[src/rtl/reset_seq_pkg.sv]
// Shared types and helpers for the reset sequencer and its interface.
package reset_seq_pkg;

  typedef enum logic [1:0] {
    HOLD    = 2'd0,
    STRETCH = 2'd1,
    RELEASE = 2'd2,
    RUNNING = 2'd3
  } seq_state_t;

  // The counter only ever needs to reach the larger of the two intervals.
  function automatic int cnt_width(input int stretch, input int step);
    return $clog2(((stretch > step) ? stretch : step) + 1);
  endfunction

endpackage

[src/rtl/reset_sequencer_if.sv]
// Soft-reset request plus the sequenced reset/status outputs of one clock domain.
interface reset_sequencer_if
  import reset_seq_pkg::*;
#(
  parameter int NUM_CHANNELS = 4
);
  logic                    soft_reset_req;
  logic                    sync_reset_out;
  logic [NUM_CHANNELS-1:0] channel_reset_n_out;
  logic                    reset_done;
  seq_state_t              seq_state_out;

  modport master (
    input  soft_reset_req,
    output sync_reset_out, channel_reset_n_out, reset_done, seq_state_out
  );

  modport slave (
    output soft_reset_req,
    input  sync_reset_out, channel_reset_n_out, reset_done, seq_state_out
  );
endinterface

[src/rtl/reset_sync_chain.sv]
// Asynchronous-assert / synchronous-deassert reset synchroniser.
module reset_sync_chain #(
  parameter int SYNC_STAGES = 2
) (
  input  logic clock_domain,
  input  logic async_reset_in,
  output logic sync_reset_out,
  output logic sync_next_out
);
  logic [SYNC_STAGES-1:0] stage_q, stage_d;

  genvar gi;
  generate
    for (gi = 0; gi < SYNC_STAGES; gi++) begin : g_stage
      if (gi == 0) begin : g_first
        assign stage_d[gi] = 1'b1;
      end else begin : g_rest
        assign stage_d[gi] = stage_q[gi-1];
      end
    end
  endgenerate

  always_ff @(posedge clock_domain or negedge async_reset_in) begin
    if (!async_reset_in) stage_q <= '0;
    else                 stage_q <= stage_d;
  end

  assign sync_reset_out = stage_q[SYNC_STAGES-1];
  // Value the last stage will take on the coming edge; lets the FSM leave HOLD on that same edge.
  assign sync_next_out  = stage_d[SYNC_STAGES-1];
endmodule

[src/rtl/reset_sequencer.sv]
// Root reset controller: synchronise, stretch, then release channels one by one.
module reset_sequencer
  import reset_seq_pkg::*;
#(
  parameter int SYNC_STAGES    = 2,
  parameter int NUM_CHANNELS   = 4,
  parameter int STRETCH_CYCLES = 16,
  parameter int STEP_CYCLES    = 8,
  parameter int RELEASE_ORDER  = 0
) (
  input logic              clock_domain,
  input logic              async_reset_in,
  reset_sequencer_if.master bus
);
  localparam int CNT_W = cnt_width(STRETCH_CYCLES, STEP_CYCLES);
  localparam int IDX_W = $clog2(NUM_CHANNELS) + 1;

  generate
    if (SYNC_STAGES < 2)    begin : g_bad_sync   $error("SYNC_STAGES must be >= 2");    end
    if (NUM_CHANNELS < 1)   begin : g_bad_chan   $error("NUM_CHANNELS must be >= 1");   end
    if (STRETCH_CYCLES < 1) begin : g_bad_str    $error("STRETCH_CYCLES must be >= 1"); end
    if (STEP_CYCLES < 1)    begin : g_bad_step   $error("STEP_CYCLES must be >= 1");    end
    if (RELEASE_ORDER != 0 && RELEASE_ORDER != 1) begin : g_bad_order
      $error("RELEASE_ORDER must be 0 or 1");
    end
  endgenerate

  seq_state_t              state_q, state_d;
  logic [CNT_W-1:0]        cnt_q, cnt_d;
  logic [IDX_W-1:0]        idx_q, idx_d;
  logic [NUM_CHANNELS-1:0] chan_q, chan_d, release_mask;
  logic                    done_q, done_d;
  logic                    soft_q, soft_d;
  logic                    sync_out, sync_next;

  reset_sync_chain #(.SYNC_STAGES(SYNC_STAGES)) u_sync (
    .clock_domain   (clock_domain),
    .async_reset_in (async_reset_in),
    .sync_reset_out (sync_out),
    .sync_next_out  (sync_next)
  );

  // Position idx_q in the release order maps to one output bit.
  genvar gi;
  generate
    for (gi = 0; gi < NUM_CHANNELS; gi++) begin : g_map
      localparam int POS = (RELEASE_ORDER == 1) ? (NUM_CHANNELS - 1 - gi) : gi;
      assign release_mask[gi] = (idx_q == IDX_W'(POS));
    end
  endgenerate

  always_comb begin
    state_d = state_q;
    cnt_d   = cnt_q;
    idx_d   = idx_q;
    chan_d  = chan_q;
    done_d  = done_q;
    soft_d  = bus.soft_reset_req;
    if (soft_q && state_q != HOLD) begin
      state_d = STRETCH;
      cnt_d   = '0;
      idx_d   = '0;
      chan_d  = '0;
      done_d  = 1'b0;
    end else begin
      case (state_q)
        HOLD: begin
          if (sync_next) begin
            state_d = STRETCH;
            cnt_d   = '0;
          end
        end
        STRETCH, RELEASE: begin
          if ((state_q == STRETCH && cnt_q == CNT_W'(STRETCH_CYCLES - 1)) ||
              (state_q == RELEASE && cnt_q == CNT_W'(STEP_CYCLES - 1))) begin
            chan_d = chan_q | release_mask;
            idx_d  = idx_q + IDX_W'(1);
            cnt_d  = '0;
            if (idx_q == IDX_W'(NUM_CHANNELS - 1)) begin
              state_d = RUNNING;
              done_d  = 1'b1;
            end else begin
              state_d = RELEASE;
            end
          end else begin
            cnt_d = cnt_q + CNT_W'(1);
          end
        end
        RUNNING: ;
        default: state_d = HOLD;
      endcase
    end
  end

  always_ff @(posedge clock_domain or negedge async_reset_in) begin
    if (!async_reset_in) begin
      state_q <= HOLD;
      cnt_q   <= '0;
      idx_q   <= '0;
      chan_q  <= '0;
      done_q  <= 1'b0;
      soft_q  <= 1'b0;
    end else begin
      state_q <= state_d;
      cnt_q   <= cnt_d;
      idx_q   <= idx_d;
      chan_q  <= chan_d;
      done_q  <= done_d;
      soft_q  <= soft_d;
    end
  end

  assign bus.sync_reset_out      = sync_out;
  assign bus.channel_reset_n_out = chan_q;
  assign bus.reset_done          = done_q;
  assign bus.seq_state_out       = state_q;
endmodule

[src/flat_wrapper.sv]
// flat-port wrapper written by rule: the top's interface ports become plain ports
module reset_sequencer_flat import reset_seq_pkg::*;
#(
  parameter int SYNC_STAGES    = 2,
  parameter int NUM_CHANNELS   = 4,
  parameter int STRETCH_CYCLES = 16,
  parameter int STEP_CYCLES    = 8,
  parameter int RELEASE_ORDER  = 0
)
  (clock_domain, async_reset_in, bus_soft_reset_req, bus_sync_reset_out, bus_channel_reset_n_out, bus_reset_done, bus_seq_state_out);
  reset_sequencer_if #(.NUM_CHANNELS(NUM_CHANNELS)) bus_i ();
  input logic clock_domain;
  input logic async_reset_in;
  input wire logic [$bits(bus_i.soft_reset_req)-1:0] bus_soft_reset_req;
  output wire logic [$bits(bus_i.sync_reset_out)-1:0] bus_sync_reset_out;
  output wire logic [$bits(bus_i.channel_reset_n_out)-1:0] bus_channel_reset_n_out;
  output wire logic [$bits(bus_i.reset_done)-1:0] bus_reset_done;
  output wire logic [$bits(bus_i.seq_state_out)-1:0] bus_seq_state_out;
  assign bus_i.soft_reset_req = bus_soft_reset_req;
  assign bus_sync_reset_out = bus_i.sync_reset_out;
  assign bus_channel_reset_n_out = bus_i.channel_reset_n_out;
  assign bus_reset_done = bus_i.reset_done;
  assign bus_seq_state_out = bus_i.seq_state_out;
  reset_sequencer #(.SYNC_STAGES(SYNC_STAGES), .NUM_CHANNELS(NUM_CHANNELS), .STRETCH_CYCLES(STRETCH_CYCLES), .STEP_CYCLES(STEP_CYCLES), .RELEASE_ORDER(RELEASE_ORDER)) u_core (.clock_domain(clock_domain), .async_reset_in(async_reset_in), .bus(bus_i));
endmodule
[config.mk]
export PLATFORM = ihp-sg13g2
export DESIGN_NAME = reset_sequencer_flat
export DESIGN_NICKNAME = d
export VERILOG_FILES = /design/src/rtl/reset_seq_pkg.sv /design/src/rtl/reset_sequencer_if.sv /design/src/rtl/reset_sync_chain.sv /design/src/rtl/reset_sequencer.sv /design/src/flat_wrapper.sv
export SDC_FILE = /design/constraint.sdc
export NUM_CORES = 1
export LEC_CHECK = 0
export BUFFER_PORTS_ARGS = -buffer_cell sg13g2_buf_4
export CAP_MARGIN = 20
export CELL_PAD_IN_SITES_DETAIL_PLACEMENT = 1
export CELL_PAD_IN_SITES_GLOBAL_PLACEMENT = 1
export CORE_AREA = 25 25 88 91
export CTS_CLUSTER_DIAMETER = 120
export DETAILED_ROUTE_END_ITERATION = 6
export DIE_AREA = 0 0 113 116
export PLACE_DENSITY_LB_ADDON = 0.1
export SETUP_SLACK_MARGIN = 0.5
export SLEW_MARGIN = 10
export SYNTH_ARGS = -nofsm -noshare
export SYNTH_HDL_FRONTEND = slang
export SYNTH_HIERARCHICAL = 1
export SYNTH_SLANG_ARGS = --single-unit
[constraint.sdc]
create_clock -name clock_domain -period 2.3 [get_ports clock_domain]
set_clock_uncertainty 0.2 [all_clocks]
set_input_delay 0.46 -clock clock_domain [delete_from_list [all_inputs] [get_ports clock_domain]]
set_output_delay 0.46 -clock clock_domain [all_outputs]
set_load 0.05 [all_outputs]
==> Flow_metrics.wiki, run 1 <==
{| class="wikitable"
! Metric !! Value
|-
| Via/cell ratio || 6.371
|-
| Half-perimeter wire length after placement || 2293 um
|-
| Drt drc || 0
|-
| Proportion of layout cells with a drive suffix above 1 || between 10% and 20%
|-
| Count of nets after finishing || between 100 and 150
|-
| Worst setup SP type || register
|-
| N_taps || 0
|-
| Final TNS setup || 0 ps
|-
| Top library cells by usage in the layout, fill and taps aside || dfrbpq_1 (18), o21ai_1 (16), buf_4 (10), inv_1 (9), nand2_1 (9)
|-
| Slew Limit Headroom || between 80 and 90%
|-
| Final Hold Slack || 49.27 ps
|-
| Clock sink count || 18
|-
| Htree depth || 2
|-
| Number of distinct standard cells referenced by the synthesized netlist || 32
|-
| Global-route congestion overflow total || 0
|-
| Worst vdd ir || about 1.6 mV
|-
| Post-synthesis average cell area || 17.59 um2
|-
| Iteration-0 DRC Markers || 70
|-
| Vias in the first global route || 751
|-
| Total of warnings raised by yosys || 5
|-
| Sequential cell area fraction in the yosys report || 51.16%
|-
| IO Port Bufs || 10
|-
| Class of the most critical setup path || register to output pin
|-
| Overall die area || 13,110 um2
|-
| Clock root buffer master || buf_2
|-
| Antenna fix cells || 0
|-
| End of the worst hold path || u_core/u_sync/stage_q[1]
|-
| Tot GR Track Use || between 3 and 4%
|-
| Detailed-routing iteration count for the pre-antenna-repair pass || 3
|-
| Clock transition at the register clock pins on the worst setup and hold paths after CTS || 70 ps
|-
| Final Hold Violating Endpoints || 0
|-
| Flops & latches, synth || 18
|-
| Min cycle time layout || 1453 ps
|-
| Final clock period utilization by the worst path || 63.19%
|-
| Post-DR wirelength/cell || 26.64 um
|-
| Antenna violations before repair || 0
|-
| Class of the worst hold path || register to register
|-
| Core Footprint || 4010 um2
|-
| Layout Area Growth over Synthesis || 8.842%
|-
| Start point of the worst min-delay path || u_core/u_sync/stage_q[0]
|-
| CTS tree || built
|-
| Cells after Synth || between 90 and 100
|-
| Layout filler cell count || approximately 290
|-
| Data arrival time of the worst path || 790 ps
|-
| Top-level I/O count || 11
|-
| Pwr/cell area || 436.0 nW/um2
|-
| Vertical die dimension || approximately 120 um
|-
| Sequential cell area in the final layout || 881.8 um2
|-
| Biggest fanout along the worst timing path || 8
|-
| Leading register cell type out of synthesis || dfrbpq_1
|-
| Number of hold buffers added after cts || 0
|-
| Clock insertion delay at the later pin of the skew report || 190 ps
|-
| Count of cells resized by post-cts repair || 0
|-
| Number of rows created at floorplan || 17
|-
| Antenna violation net count after detailed routing || 0
|-
| Total via count in the routed design || approximately 740
|-
| Static Leakage || 0.1312 uW
|-
| Number of max-cap violations || 0
|-
| Area taken by multi-input logic gates || 711.2 um2
|-
| CP endpoint kind || output pin
|-
| Result of the run || finished clean
|-
| Data required time at the worst endpoint || 1640 ps
|-
| Die width || 113 um
|-
| Routability-driven placement congestion ratio || 0.4834
|-
| First-pass GRT wire length || slightly below 5000 um
|-
| Top achievable clock speed || 688.0 MHz
|-
| # setup viols final || 0
|-
| Transition time of the tightest slew-check pin || 374.8 ps
|-
| Minimum setup slack among reg-to-reg paths || between 800 and 900 ps
|-
| Maximum number of pins on one net before global-route repair || 9
|-
| Worst reg2reg startpoint || u_core/bus.seq_state_out[0]
|-
| Routed wire length || 3090 um
|-
| Post-CTS Repair Setup Buffers || 0
|-
| Net count after synthesis || between 100 and 150
|-
| Inserted Clock Buffers || 5
|-
| Final count of pins violating max slew || 0
|-
| Capture instance of the worst register-to-register path || u_core/bus.seq_state_out[0]
|-
| Setup repair after global routing missed its margin || no
|-
| Synth Cell Area || 1724 um2
|-
| Number of buffers on the longest clock path || 2
|-
| Max-fanout violation count || 0
|-
| Worst hold path stage count || 0
|-
| Effective utilization at floorplan || 42.99%
|-
| Depth of the worst register-to-register path || 4
|-
| Most common library cell in the layout ignoring fill and taps || dfrbpq_1
|}
critical path: stages (launching register included):
cell and delay, ps:
dfrbpq_1 240, buf_1 190, buf_4 180
worst max path at each step:
stage | end | startpoint | slack [ps] | cells past startpoint
after floorplan | u_core/bus.seq_state_out[1] | u_core/bus.seq_state_out[1] | 930 | 6
after global placement | u_core/bus.seq_state_out[1] | u_core/bus.seq_state_out[0] | 800 | 4
after detailed placement | u_core/bus.seq_state_out[1] | u_core/bus.seq_state_out[0] | 840 | 4
after CTS | u_core/bus.seq_state_out[0] | u_core/bus.seq_state_out[0] | 810 | 4
after global routing | u_core/bus.seq_state_out[0] | u_core/bus.seq_state_out[0] | 720 | 4
final | bus_seq_state_out[0] | u_core/bus.seq_state_out[0] | 850 | 2
layout make-up:
class	instances	area share, %
clock inverters	2	0.5803
multi-input cells	68	37.91
tie cells	1	0.3868
clock buffers	5	2.418
flip-flops and latches	18	47.00
repair buffers	15	9.671
inverters	7	2.031
per-layer routing:
layer / vias to the layer above / wire, um / global-route usage (%) / share of wire (%)
Metal4: 0 / 25 / 0 / 0.81
Metal2: 344 / 1840 / 9.845 / 60
Metal1: 393 / - / - / -
Metal5: - / 0 / 0 / 0
Metal3: 2 / 1224 / 4.731 / 40
synthesized netlist by cell type, drive strengths merged, types with 3 or more instances:
cell type | number | share of area [%]
nand2 | 10 | 4.4
a21oi | 4 | 2.1
nor3 | 5 | 3.1
o21ai | 16 | 8.4
dfrbpq | 18 | 51
inv | 7 | 2.2
mux2 | 3 | 3.2
nor2 | 5 | 2.1
buf | 4 | 4.9
a21o | 5 | 3.7
state kept, by name (all words and copies together), names as in the netlist:
| signal | flops |
|---|---|
| u_core/soft_q | 1 |
| u_core/bus.seq_state_out | 2 |
| u_core/cnt_q | 5 |
| u_core/idx_q | 3 |
| u_core/bus.reset_done | 1 |
| u_core/bus.channel_reset_n_out | 4 |
| u_core/u_sync/stage_q | 2 |
power by group:
group / internal (uW) / total, uW / switching (uW)
clock network: 45.9 / 117 / 71.2
registers: 465 / 491 / 25.9
logic: 83.2 / 210 / 126
total: 594 / 818 / 224
kinds of logic after synthesis:
| family | share of synthesized area, % |
|---|---|
| compound gates | 15.68 |
| xor+xnor | 0.8421 |
| buf+inv | 7.158 |
| flops | 51.16 |
| mux | 3.158 |
| other cells | 0.4211 |
| simple gates | 21.58 |
through the flow:
step	cell area (um2)	cells	util, %	setup slack [ps]	power (uW)
2_1_floorplan	1724	98	-	933.6	688.0
3_5_place_dp	1820	109	45.38	841.4	708.9
4_1_cts	1876	116	46.79	809.7	825.4
5_1_grt	1876	116	46.79	719.6	864.4
3_3_place_gp	1820	109	45.38	804.9	705.5
6_report	1876	116	46.79	846.6	818.0
Note: power is estimated with default switching activity, not from simulation.
==> inputs of run 2 (changes only) <==
--- a/config.mk
+++ b/config.mk
@@ -5,14 +5,15 @@
 export SDC_FILE = /design/constraint.sdc
 export NUM_CORES = 1
 export LEC_CHECK = 0
+export ABC_AREA = 1
 export BUFFER_PORTS_ARGS = -buffer_cell sg13g2_buf_4
 export CAP_MARGIN = 20
 export CELL_PAD_IN_SITES_DETAIL_PLACEMENT = 1
 export CELL_PAD_IN_SITES_GLOBAL_PLACEMENT = 1
-export CORE_AREA = 25 25 88 91
+export CORE_MARGIN = 25
+export CORE_UTILIZATION = 40
 export CTS_CLUSTER_DIAMETER = 120
 export DETAILED_ROUTE_END_ITERATION = 6
-export DIE_AREA = 0 0 113 116
 export PLACE_DENSITY_LB_ADDON = 0.1
 export SETUP_SLACK_MARGIN = 0.5
 export SLEW_MARGIN = 10
==> constraint.sdc (replaced) <==
create_clock -name clock_domain -period 1.3 [get_ports clock_domain]
set_clock_uncertainty 0.2 [all_clocks]
set_input_delay 0.26 -clock clock_domain [delete_from_list [all_inputs] [get_ports clock_domain]]
set_output_delay 0.26 -clock clock_domain [all_outputs]
set_load 0.05 [all_outputs]
==> Flow_metrics.wiki, run 2 <==
{| class="wikitable"
! Metric !! Value
|-
| Result of the run || finished clean
|-
| Fraction of power consumed by sequential logic || 43.8% (-16 points)
|-
| Inserted Clock Buffers || 5 (unchanged)
|-
| Antenna fix cells || 0 (unchanged)
|-
| Class of the most critical setup path || register to register
|-
| Final cell count without fillers || 156 (+34%)
|-
| Total via count in the routed design || 819 (+11%)
|-
| Number of flip-flops in the largest register || 5 (unchanged)
|-
| Maximum number of pins on one net before global-route repair || 9 (unchanged)
|-
| Slew Limit Headroom || 91.32% (+6.3 points)
|-
| Pwr/cell area || 1076 nW/um2 (+150%)
|-
| Effective utilization at floorplan || 42.22% (-0.76 points)
|-
| Vertical die dimension || 113.4 um (-2.3%)
|-
| Worst path top cell family by delay || simple AND/OR/NAND/NOR gates
|-
| Internal power || 1622 uW (+170%)
|-
| Class of the worst hold path || register to register
|-
| Net count after synthesis || 105 (+4.0%)
|-
| # setup viols final || 0 (unchanged)
|-
| Layout filler cell count || 260 (-8.8%)
|-
| Fraction of power consumed by the clock network || 8.9% (-5.4 points)
|-
| Detailed-routing iteration count for the pre-antenna-repair pass || 4 (+1)
|-
| Number of distinct standard cells referenced by the synthesized netlist || 19 (-41%)
|-
| Minimum setup slack among reg-to-reg paths || 90 ps (-760 ps)
|-
| Post-synth top area cell || dfrbpq_1
|-
| Min cycle time layout || roughly 1200 ps
|-
| Clock root buffer master || buf_2
|-
| Total of warnings raised by yosys || 5 (unchanged)
|-
| Tot GR Track Use || 3.836% (+0.32 points)
|-
| CTS tree || built
|-
| Clock transition at the register clock pins on the worst setup and hold paths after CTS || 70 ps (about the same)
|-
| Switching power || 852.7 uW (+280%)
|-
| Count of nets after finishing || 158 (+33%)
|-
| Commonest cells in the synthesized netlist || nand2_1 (19), dfrbpq_1 (18), nor2_1 (13), inv_1 (11)
|-
| Worst vdd ir || 6.977 mV (+330%)
|-
| Antenna violation net count after detailed routing || 0 (unchanged)
|-
| Most common library cell in the layout ignoring fill and taps || buf_1
|-
| Slowest stage cell on the critical path || dfrbpq_2
|-
| Die width || 113.4 um (+0.32%)
|-
| Iteration-0 DRC Markers || 59 (-16%)
|-
| Routed wire length || 3458 um (+12%)
|-
| Routability-driven placement congestion ratio || 0.4844 (+0.21%)
|-
| Worst setup SP type || register
|-
| Core Footprint || 3803 um2 (-5.2%)
|-
| Number of max-cap violations || 0 (unchanged)
|-
| Clock insertion delay at the later pin of the skew report || 190 ps (about the same)
|-
| Final count of pins violating max slew || 0 (unchanged)
|-
| Vias in the first global route || 868 (+16%)
|-
| Htree depth || 2 (unchanged)
|-
| Antenna violations before repair || 0 (unchanged)
|-
| Data arrival time of the worst path || 1100 ps (+310 ps)
|-
| Flops & latches, synth || 18 (unchanged)
|-
| Cell with the most instances after synthesis || nand2_1
|-
| Net switching share of the total power || 34.46% (+7.1 points)
|-
| Final Hold Violating Endpoints || 0 (unchanged)
|-
| Minimum setup slack after placement || 65.42 ps (-776.0 ps)
|-
| Critical path startpoint || u_core/bus.seq_state_out[0]
|-
| Static Leakage || 0.09472 uW (-28%)
|-
| Top-level I/O count || 11 (unchanged)
|-
| IO Port Bufs || 10 (unchanged)
|-
| Layout Area Growth over Synthesis || 43.16%
|-
| Cell types with the largest area share after synthesis || dfrbpq_1 (55%), nand2_1 (8.6%), nor2_1 (5.9%)
|-
| Sequential cell area fraction in the yosys report || 54.92% (+3.8 points)
|-
| Overall die area || 12,850 um2 (-2.0%)
|-
| Setup slack after layout || 86.15 ps (-760.4 ps)
|-
| Via/cell ratio || 5.250 (-18%)
|-
| Synth Cell Area || 1606 um2 (-6.8%)
|-
| Top library cells by usage in the layout, fill and taps aside || buf_1 (30), nand2_2 (12), inv_1 (11), nand2_1 (11), dfrbpq_2 (10)
|-
| Transition time of the tightest slew-check pin || 217.7 ps (-157.0 ps)
|-
| Combinational group share of total power || 47.3% (+22 points)
|-
| Start point of the worst min-delay path || u_core/u_sync/stage_q[0]
|-
| Proportion of layout cells with a drive suffix above 1 || 39.10% (+22 points)
|-
| Max-fanout violation count || 0 (unchanged)
|-
| Biggest fanout along the worst timing path || 5 (-3)
|-
| Post-synthesis average cell area || 15.74 um2 (-10%)
|-
| Global-route congestion overflow total || 0 (unchanged)
|-
| First-pass GRT wire length || 5270 um (+7.5%)
|-
| Data required time at the worst endpoint || 1180 ps (-460 ps)
|-
| Register with the most flip-flops || u_core/cnt_q
|-
| Top cell type's share of synthesized area || 54.92% (+3.8 points)
|-
| Leading register cell type out of synthesis || dfrbpq_1
|-
| Top achievable clock speed || 823.8 MHz
|-
| Final clock period utilization by the worst path || 93.37%
|-
| Clock sink count || 18 (unchanged)
|-
| Drt drc || 0 (unchanged)
|-
| N_taps || 0 (unchanged)
|-
| Worst reg2reg startpoint || u_core/bus.seq_state_out[0]
|-
| Number of rows created at floorplan || 16 (-1)
|-
| Post-DR wirelength/cell || 22.17 um (-17%)
|-
| Number of buffers on the longest clock path || 2 (unchanged)
|-
| Largest stage delay, worst path || 230 ps (about the same)
|-
| Buf+Inv Stages, Crit Path || 2 (unchanged)
|-
| Cells after Synth || 102 (+4.1%)
|-
| CP endpoint kind || register
|-
| Half-perimeter wire length after placement || 2148 um (-6.3%)
|-
| Total instance count after detailed placement || 115 (+5.5%)
|-
| Setup repair after global routing missed its margin || yes
|-
| Ordered cell list for the critical path || xor2_1 > inv_1 > nor2_2 > buf_1 > nand2_1 > nand3_1 > nand2_2
|}
[run 2: per-layer routing]
| layer | GRT usage (%) | vias up | routed length, um |
|---|---|---|---|
| Metal5 | 0 | - | 0 |
| Metal4 | 0 | 0 | 40 |
| Metal3 | 6.187 | 8 | 1438 |
| Metal2 | 9.551 | 365 | 1980 |
| Metal1 | - | 446 | - |
[run 2: power by group through the flow]
stage	combinational, uW	clock [uW]	sequential [uW]
after floorplan	393	0	1190
final	1170	220	1080
after global placement	701	0	1080
after global routing	1280	249	1100
after CTS	1000	225	1080
after detailed placement	718	0	1080
[run 2: per-stage QoR]
step                      area [um2]  power (uW)  hold slack (ps)  utilization (%)  TNS, ps
after floorplan                 1628        1583           -6.841                -        0
after global placement          1780        1779            14.52            46.80        0
after detailed placement        1780        1803            8.806            46.80        0
after CTS                       2168        2310           -58.13            57.01        0
after global routing            2299        2624            32.55            60.45   -19.35
final                           2299        2475            23.37            60.45        0
[run 2: worst paths after layout]
kind | depth (start not counted) | end
setup / recovery | 7 | u_core/bus.seq_state_out[0]
hold / removal | 0 | u_core/u_sync/stage_q[1]
setup reg to reg | 7 | u_core/bus.seq_state_out[0]
hold reg to reg | 0 | u_core/u_sync/stage_q[1]
max in group asynchronous | 2 | u_core/bus.channel_reset_n_out[2]
min in group asynchronous | 1 | u_core/bus.channel_reset_n_out[3]
[run 2: cell families after synthesis]
| logic type | synth area share [%] |
|---|---|
| AOI/OAI and AO/OA | 8.814 |
| DFF | 54.92 |
| buffers and inverters | 7.006 |
| other | 0.4520 |
| xor gates and xnor gates | 2.712 |
| and+or+nand+nor | 26.10 |
[run 2: area by class of cell]
type | instances | area, um2 | area share, %
timing repair buffer | 47 | 569.7 | 24.78
clock buffer | 6 | 52.62 | 2.289
tie | 1 | 7.258 | 0.3157
clock inverter | 2 | 10.89 | 0.4736
sequential | 18 | 899.9 | 39.15
multi-input combinational | 68 | 665.9 | 28.97
inverter | 14 | 92.53 | 4.025
[run 2: repair_timing]
item	CTS	global route
endpoints found under the hold margin	1	1
setup buffers	24	8
pin swaps	16	6
resized for setup	26	11
endpoints found under the setup margin	23	23
==> inputs of run 3 (changes only) <==
--- a/config.mk
+++ b/config.mk
@@ -5,13 +5,12 @@
 export SDC_FILE = /design/constraint.sdc
 export NUM_CORES = 1
 export LEC_CHECK = 0
-export ABC_AREA = 1
 export BUFFER_PORTS_ARGS = -buffer_cell sg13g2_buf_4
 export CAP_MARGIN = 20
 export CELL_PAD_IN_SITES_DETAIL_PLACEMENT = 1
 export CELL_PAD_IN_SITES_GLOBAL_PLACEMENT = 1
 export CORE_MARGIN = 25
-export CORE_UTILIZATION = 40
+export CORE_UTILIZATION = 42
 export CTS_CLUSTER_DIAMETER = 120
 export DETAILED_ROUTE_END_ITERATION = 6
 export PLACE_DENSITY_LB_ADDON = 0.1
==> Flow_metrics.wiki, run 3 (same netlist as run 1, synthesis figures left out) <==
{| class="wikitable"
! Metric !! Value
|-
| Result of the run || finished clean
|-
| Vias in the first global route || 883 (+1.7%)
|-
| Antenna violation net count after detailed routing || 0 (unchanged)
|-
| CTS tree || built
|-
| Static Leakage || 0.09380 uW (-0.97%)
|-
| Ordered cell list for the critical path || buf_8 > or3_2 > o21ai_1 > buf_2 > buf_1 > o21ai_1 > o21ai_1
|-
| Top-level I/O count || 11 (unchanged)
|-
| Via/cell ratio || 6.086 (+16%)
|-
| Most common library cell in the layout ignoring fill and taps || buf_1
|-
| Final Hold Violating Endpoints || 0 (unchanged)
|-
| Max-fanout violation count || 0 (unchanged)
|-
| Maximum number of pins on one net before global-route repair || 8 (-1)
|-
| Post-DR wirelength/cell || 24.38 um (+10%)
|-
| Class of the most critical setup path || register to register
|-
| Number of buffers on the longest clock path || 2 (unchanged)
|-
| Slew Limit Headroom || 93.62% (+2.3 points)
|-
| Final TNS setup || 0 ps (unchanged)
|-
| Die width || 114.1 um (+0.62%)
|-
| Biggest fanout along the worst timing path || 5 (unchanged)
|-
| Proportion of layout cells with a drive suffix above 1 || 33.11% (-6.0 points)
|-
| # setup viols final || 0 (unchanged)
|-
| Worst vdd ir || 6.565 mV (-5.9%)
|-
| Data arrival time of the worst path || 1090 ps (about the same)
|-
| Clock transition at the register clock pins on the worst setup and hold paths after CTS || 70 ps (about the same)
|-
| Number of rows created at floorplan || 16 (unchanged)
|-
| Final design instance area without fill || 2312 um2 (+0.55%)
|-
| Effective utilization at floorplan || 44.98% (+2.8 points)
|-
| Setup slack after layout || 82.26 ps (-3.895 ps)
|-
| Largest stage delay, worst path || 220 ps (about the same)
|-
| Metal2 layer wirelength in the final routing || 2079 um (+5.0%)
|-
| Clock insertion delay at the later pin of the skew report || 190 ps (about the same)
|-
| Final cell count without fillers || 151 (-3.2%)
|-
| Final Hold Slack || 47.96 ps (+24.59 ps)
|-
| Detailed-routing iteration count for the pre-antenna-repair pass || 4 (unchanged)
|-
| Worst setup SP type || register
|-
| Iteration-0 DRC Markers || 92 (+56%)
|-
| Worst hold path stage count || 0 (unchanged)
|-
| Minimum setup slack after placement || 86.32 ps (+20.90 ps)
|-
| Min cycle time layout || 1218 ps (+3.895 ps)
|-
| Setup repair after global routing missed its margin || yes
|-
| N_taps || 0 (unchanged)
|-
| Final count of pins violating max slew || 0 (unchanged)
|-
| Final clock period utilization by the worst path || 93.67% (+0.30 points)
|-
| Drt drc || 0 (unchanged)
|-
| Depth of the worst register-to-register path || 7 (unchanged)
|-
| Number of flip-flops in the largest register || 5 (unchanged)
|-
| Worst path top cell family by delay || buffers and inverters
|-
| Clock sink count || 18 (unchanged)
|-
| Slowest stage cell on the critical path || dfrbpq_2
|-
| Routed length on Metal3 || 1434 um (-0.28%)
|-
| Buf+Inv Stages, Crit Path || 3 (+1)
|-
| Antenna fix cells || 0 (unchanged)
|-
| Number of logic stages on the critical path including buffering || 7 (unchanged)
|-
| Pwr/cell area || 722.1 nW/um2 (-33%)
|-
| Most numerous cell on the critical path || o21ai_1
|-
| Top achievable clock speed || 821.2 MHz (-0.32%)
|-
| Htree depth || 2 (unchanged)
|-
| Routed length on Metal4 || 169 um (+320%)
|-
| Overall die area || 13,010 um2 (+1.2%)
|-
| Routability-driven placement congestion ratio || 0.5029 (+3.8%)
|-
| Tot GR Track Use || 4.016% (+0.18 points)
|-
| Class of the worst hold path || register to register
|-
| Register with the most flip-flops || u_core/cnt_q
|-
| Total via count in the routed design || 919 (+12%)
|-
| Total instance count after detailed placement || 111 (-3.5%)
|-
| Vertical die dimension || 114.1 um (+0.62%)
|-
| Top library cells by usage in the layout, fill and taps aside || buf_1 (26), buf_2 (16), o21ai_1 (16), dfrbpq_2 (11), buf_8 (10)
|-
| Data required time at the worst endpoint || 1170 ps (about the same)
|-
| Placed standard-cell area || 1847 um2 (+3.8%)
|-
| Inserted Clock Buffers || 5 (unchanged)
|-
| Antenna violations before repair || 0 (unchanged)
|-
| Clock root buffer master || buf_2
|-
| Core Footprint || 3832 um2 (+0.76%)
|-
| IO Port Bufs || 10 (unchanged)
|-
| Layout Area Growth over Synthesis || 34.11%
|-
| Number of max-cap violations || 0 (unchanged)
|-
| First-pass GRT wire length || 5580 um (+5.9%)
|-
| Global-route congestion overflow total || 0 (unchanged)
|-
| Half-perimeter wire length after placement || 2286 um (+6.4%)
|-
| Count of nets after finishing || 153 (-3.2%)
|-
| CP endpoint kind || register
|-
| Transition time of the tightest slew-check pin || 160.0 ps (-57.72 ps)
|-
| Routed wire length || 3682 um (+6.5%)
|}
-- run 3: repair_timing --
item	CTS	global route
resized for setup	27	5
setup buffers	24	7
pin swaps	13	8
endpoints found under the setup margin	23	23
endpoints found under the hold margin	1	1
gates cloned	0	0
-- run 3: layer usage --
metal	share of wire (%)	global-route usage, %	up-vias
Metal1	-	-	459
Metal2	56	11.17	425
Metal3	39	5.570	35
Metal4	4.6	0	0
Metal5	0	0	-
-- run 3: path summary, 6_finish.rpt --
path                                                      to                        start  slack, ps
max                                          u_core/cnt_q[1]  u_core/bus.seq_state_out[1]         80
min                                 u_core/u_sync/stage_q[1]     u_core/u_sync/stage_q[0]         50
max reg2reg                                  u_core/cnt_q[1]  u_core/bus.seq_state_out[1]         80
min reg2reg                         u_core/u_sync/stage_q[1]     u_core/u_sync/stage_q[0]         50
max in group asynchronous  u_core/bus.channel_reset_n_out[1]               async_reset_in        650
min in group asynchronous  u_core/bus.channel_reset_n_out[0]               async_reset_in         70
-- run 3: area by class of cell --
cell class | count | area [um2]
Fill cell | 265 | 1520
Sequential cell | 18 | 901.8
Multi-Input combinational cell | 68 | 736.6
Timing Repair Buffer | 49 | 562.5
Clock buffer | 6 | 52.62
Inverter | 7 | 39.92
Clock inverter | 2 | 10.89
Tie cell | 1 | 7.258
-- run 3: per-stage QoR --
step	power, uW	util, %
after floorplan	1221	-
after global placement	1257	48.20
after detailed placement	1263	48.20
after CTS	1632	58.29
after global routing	1750	60.32
final	1669	60.32
-- run 3: report_power, final --
| part | total, uW | internal (uW) | switching [uW] |
|---|---|---|---|
| combinational | 578 | 291 | 287 |
| clock | 219 | 89.8 | 129 |
| sequential | 872 | 834 | 38.4 |
| total | 1670 | 1210 | 454 |
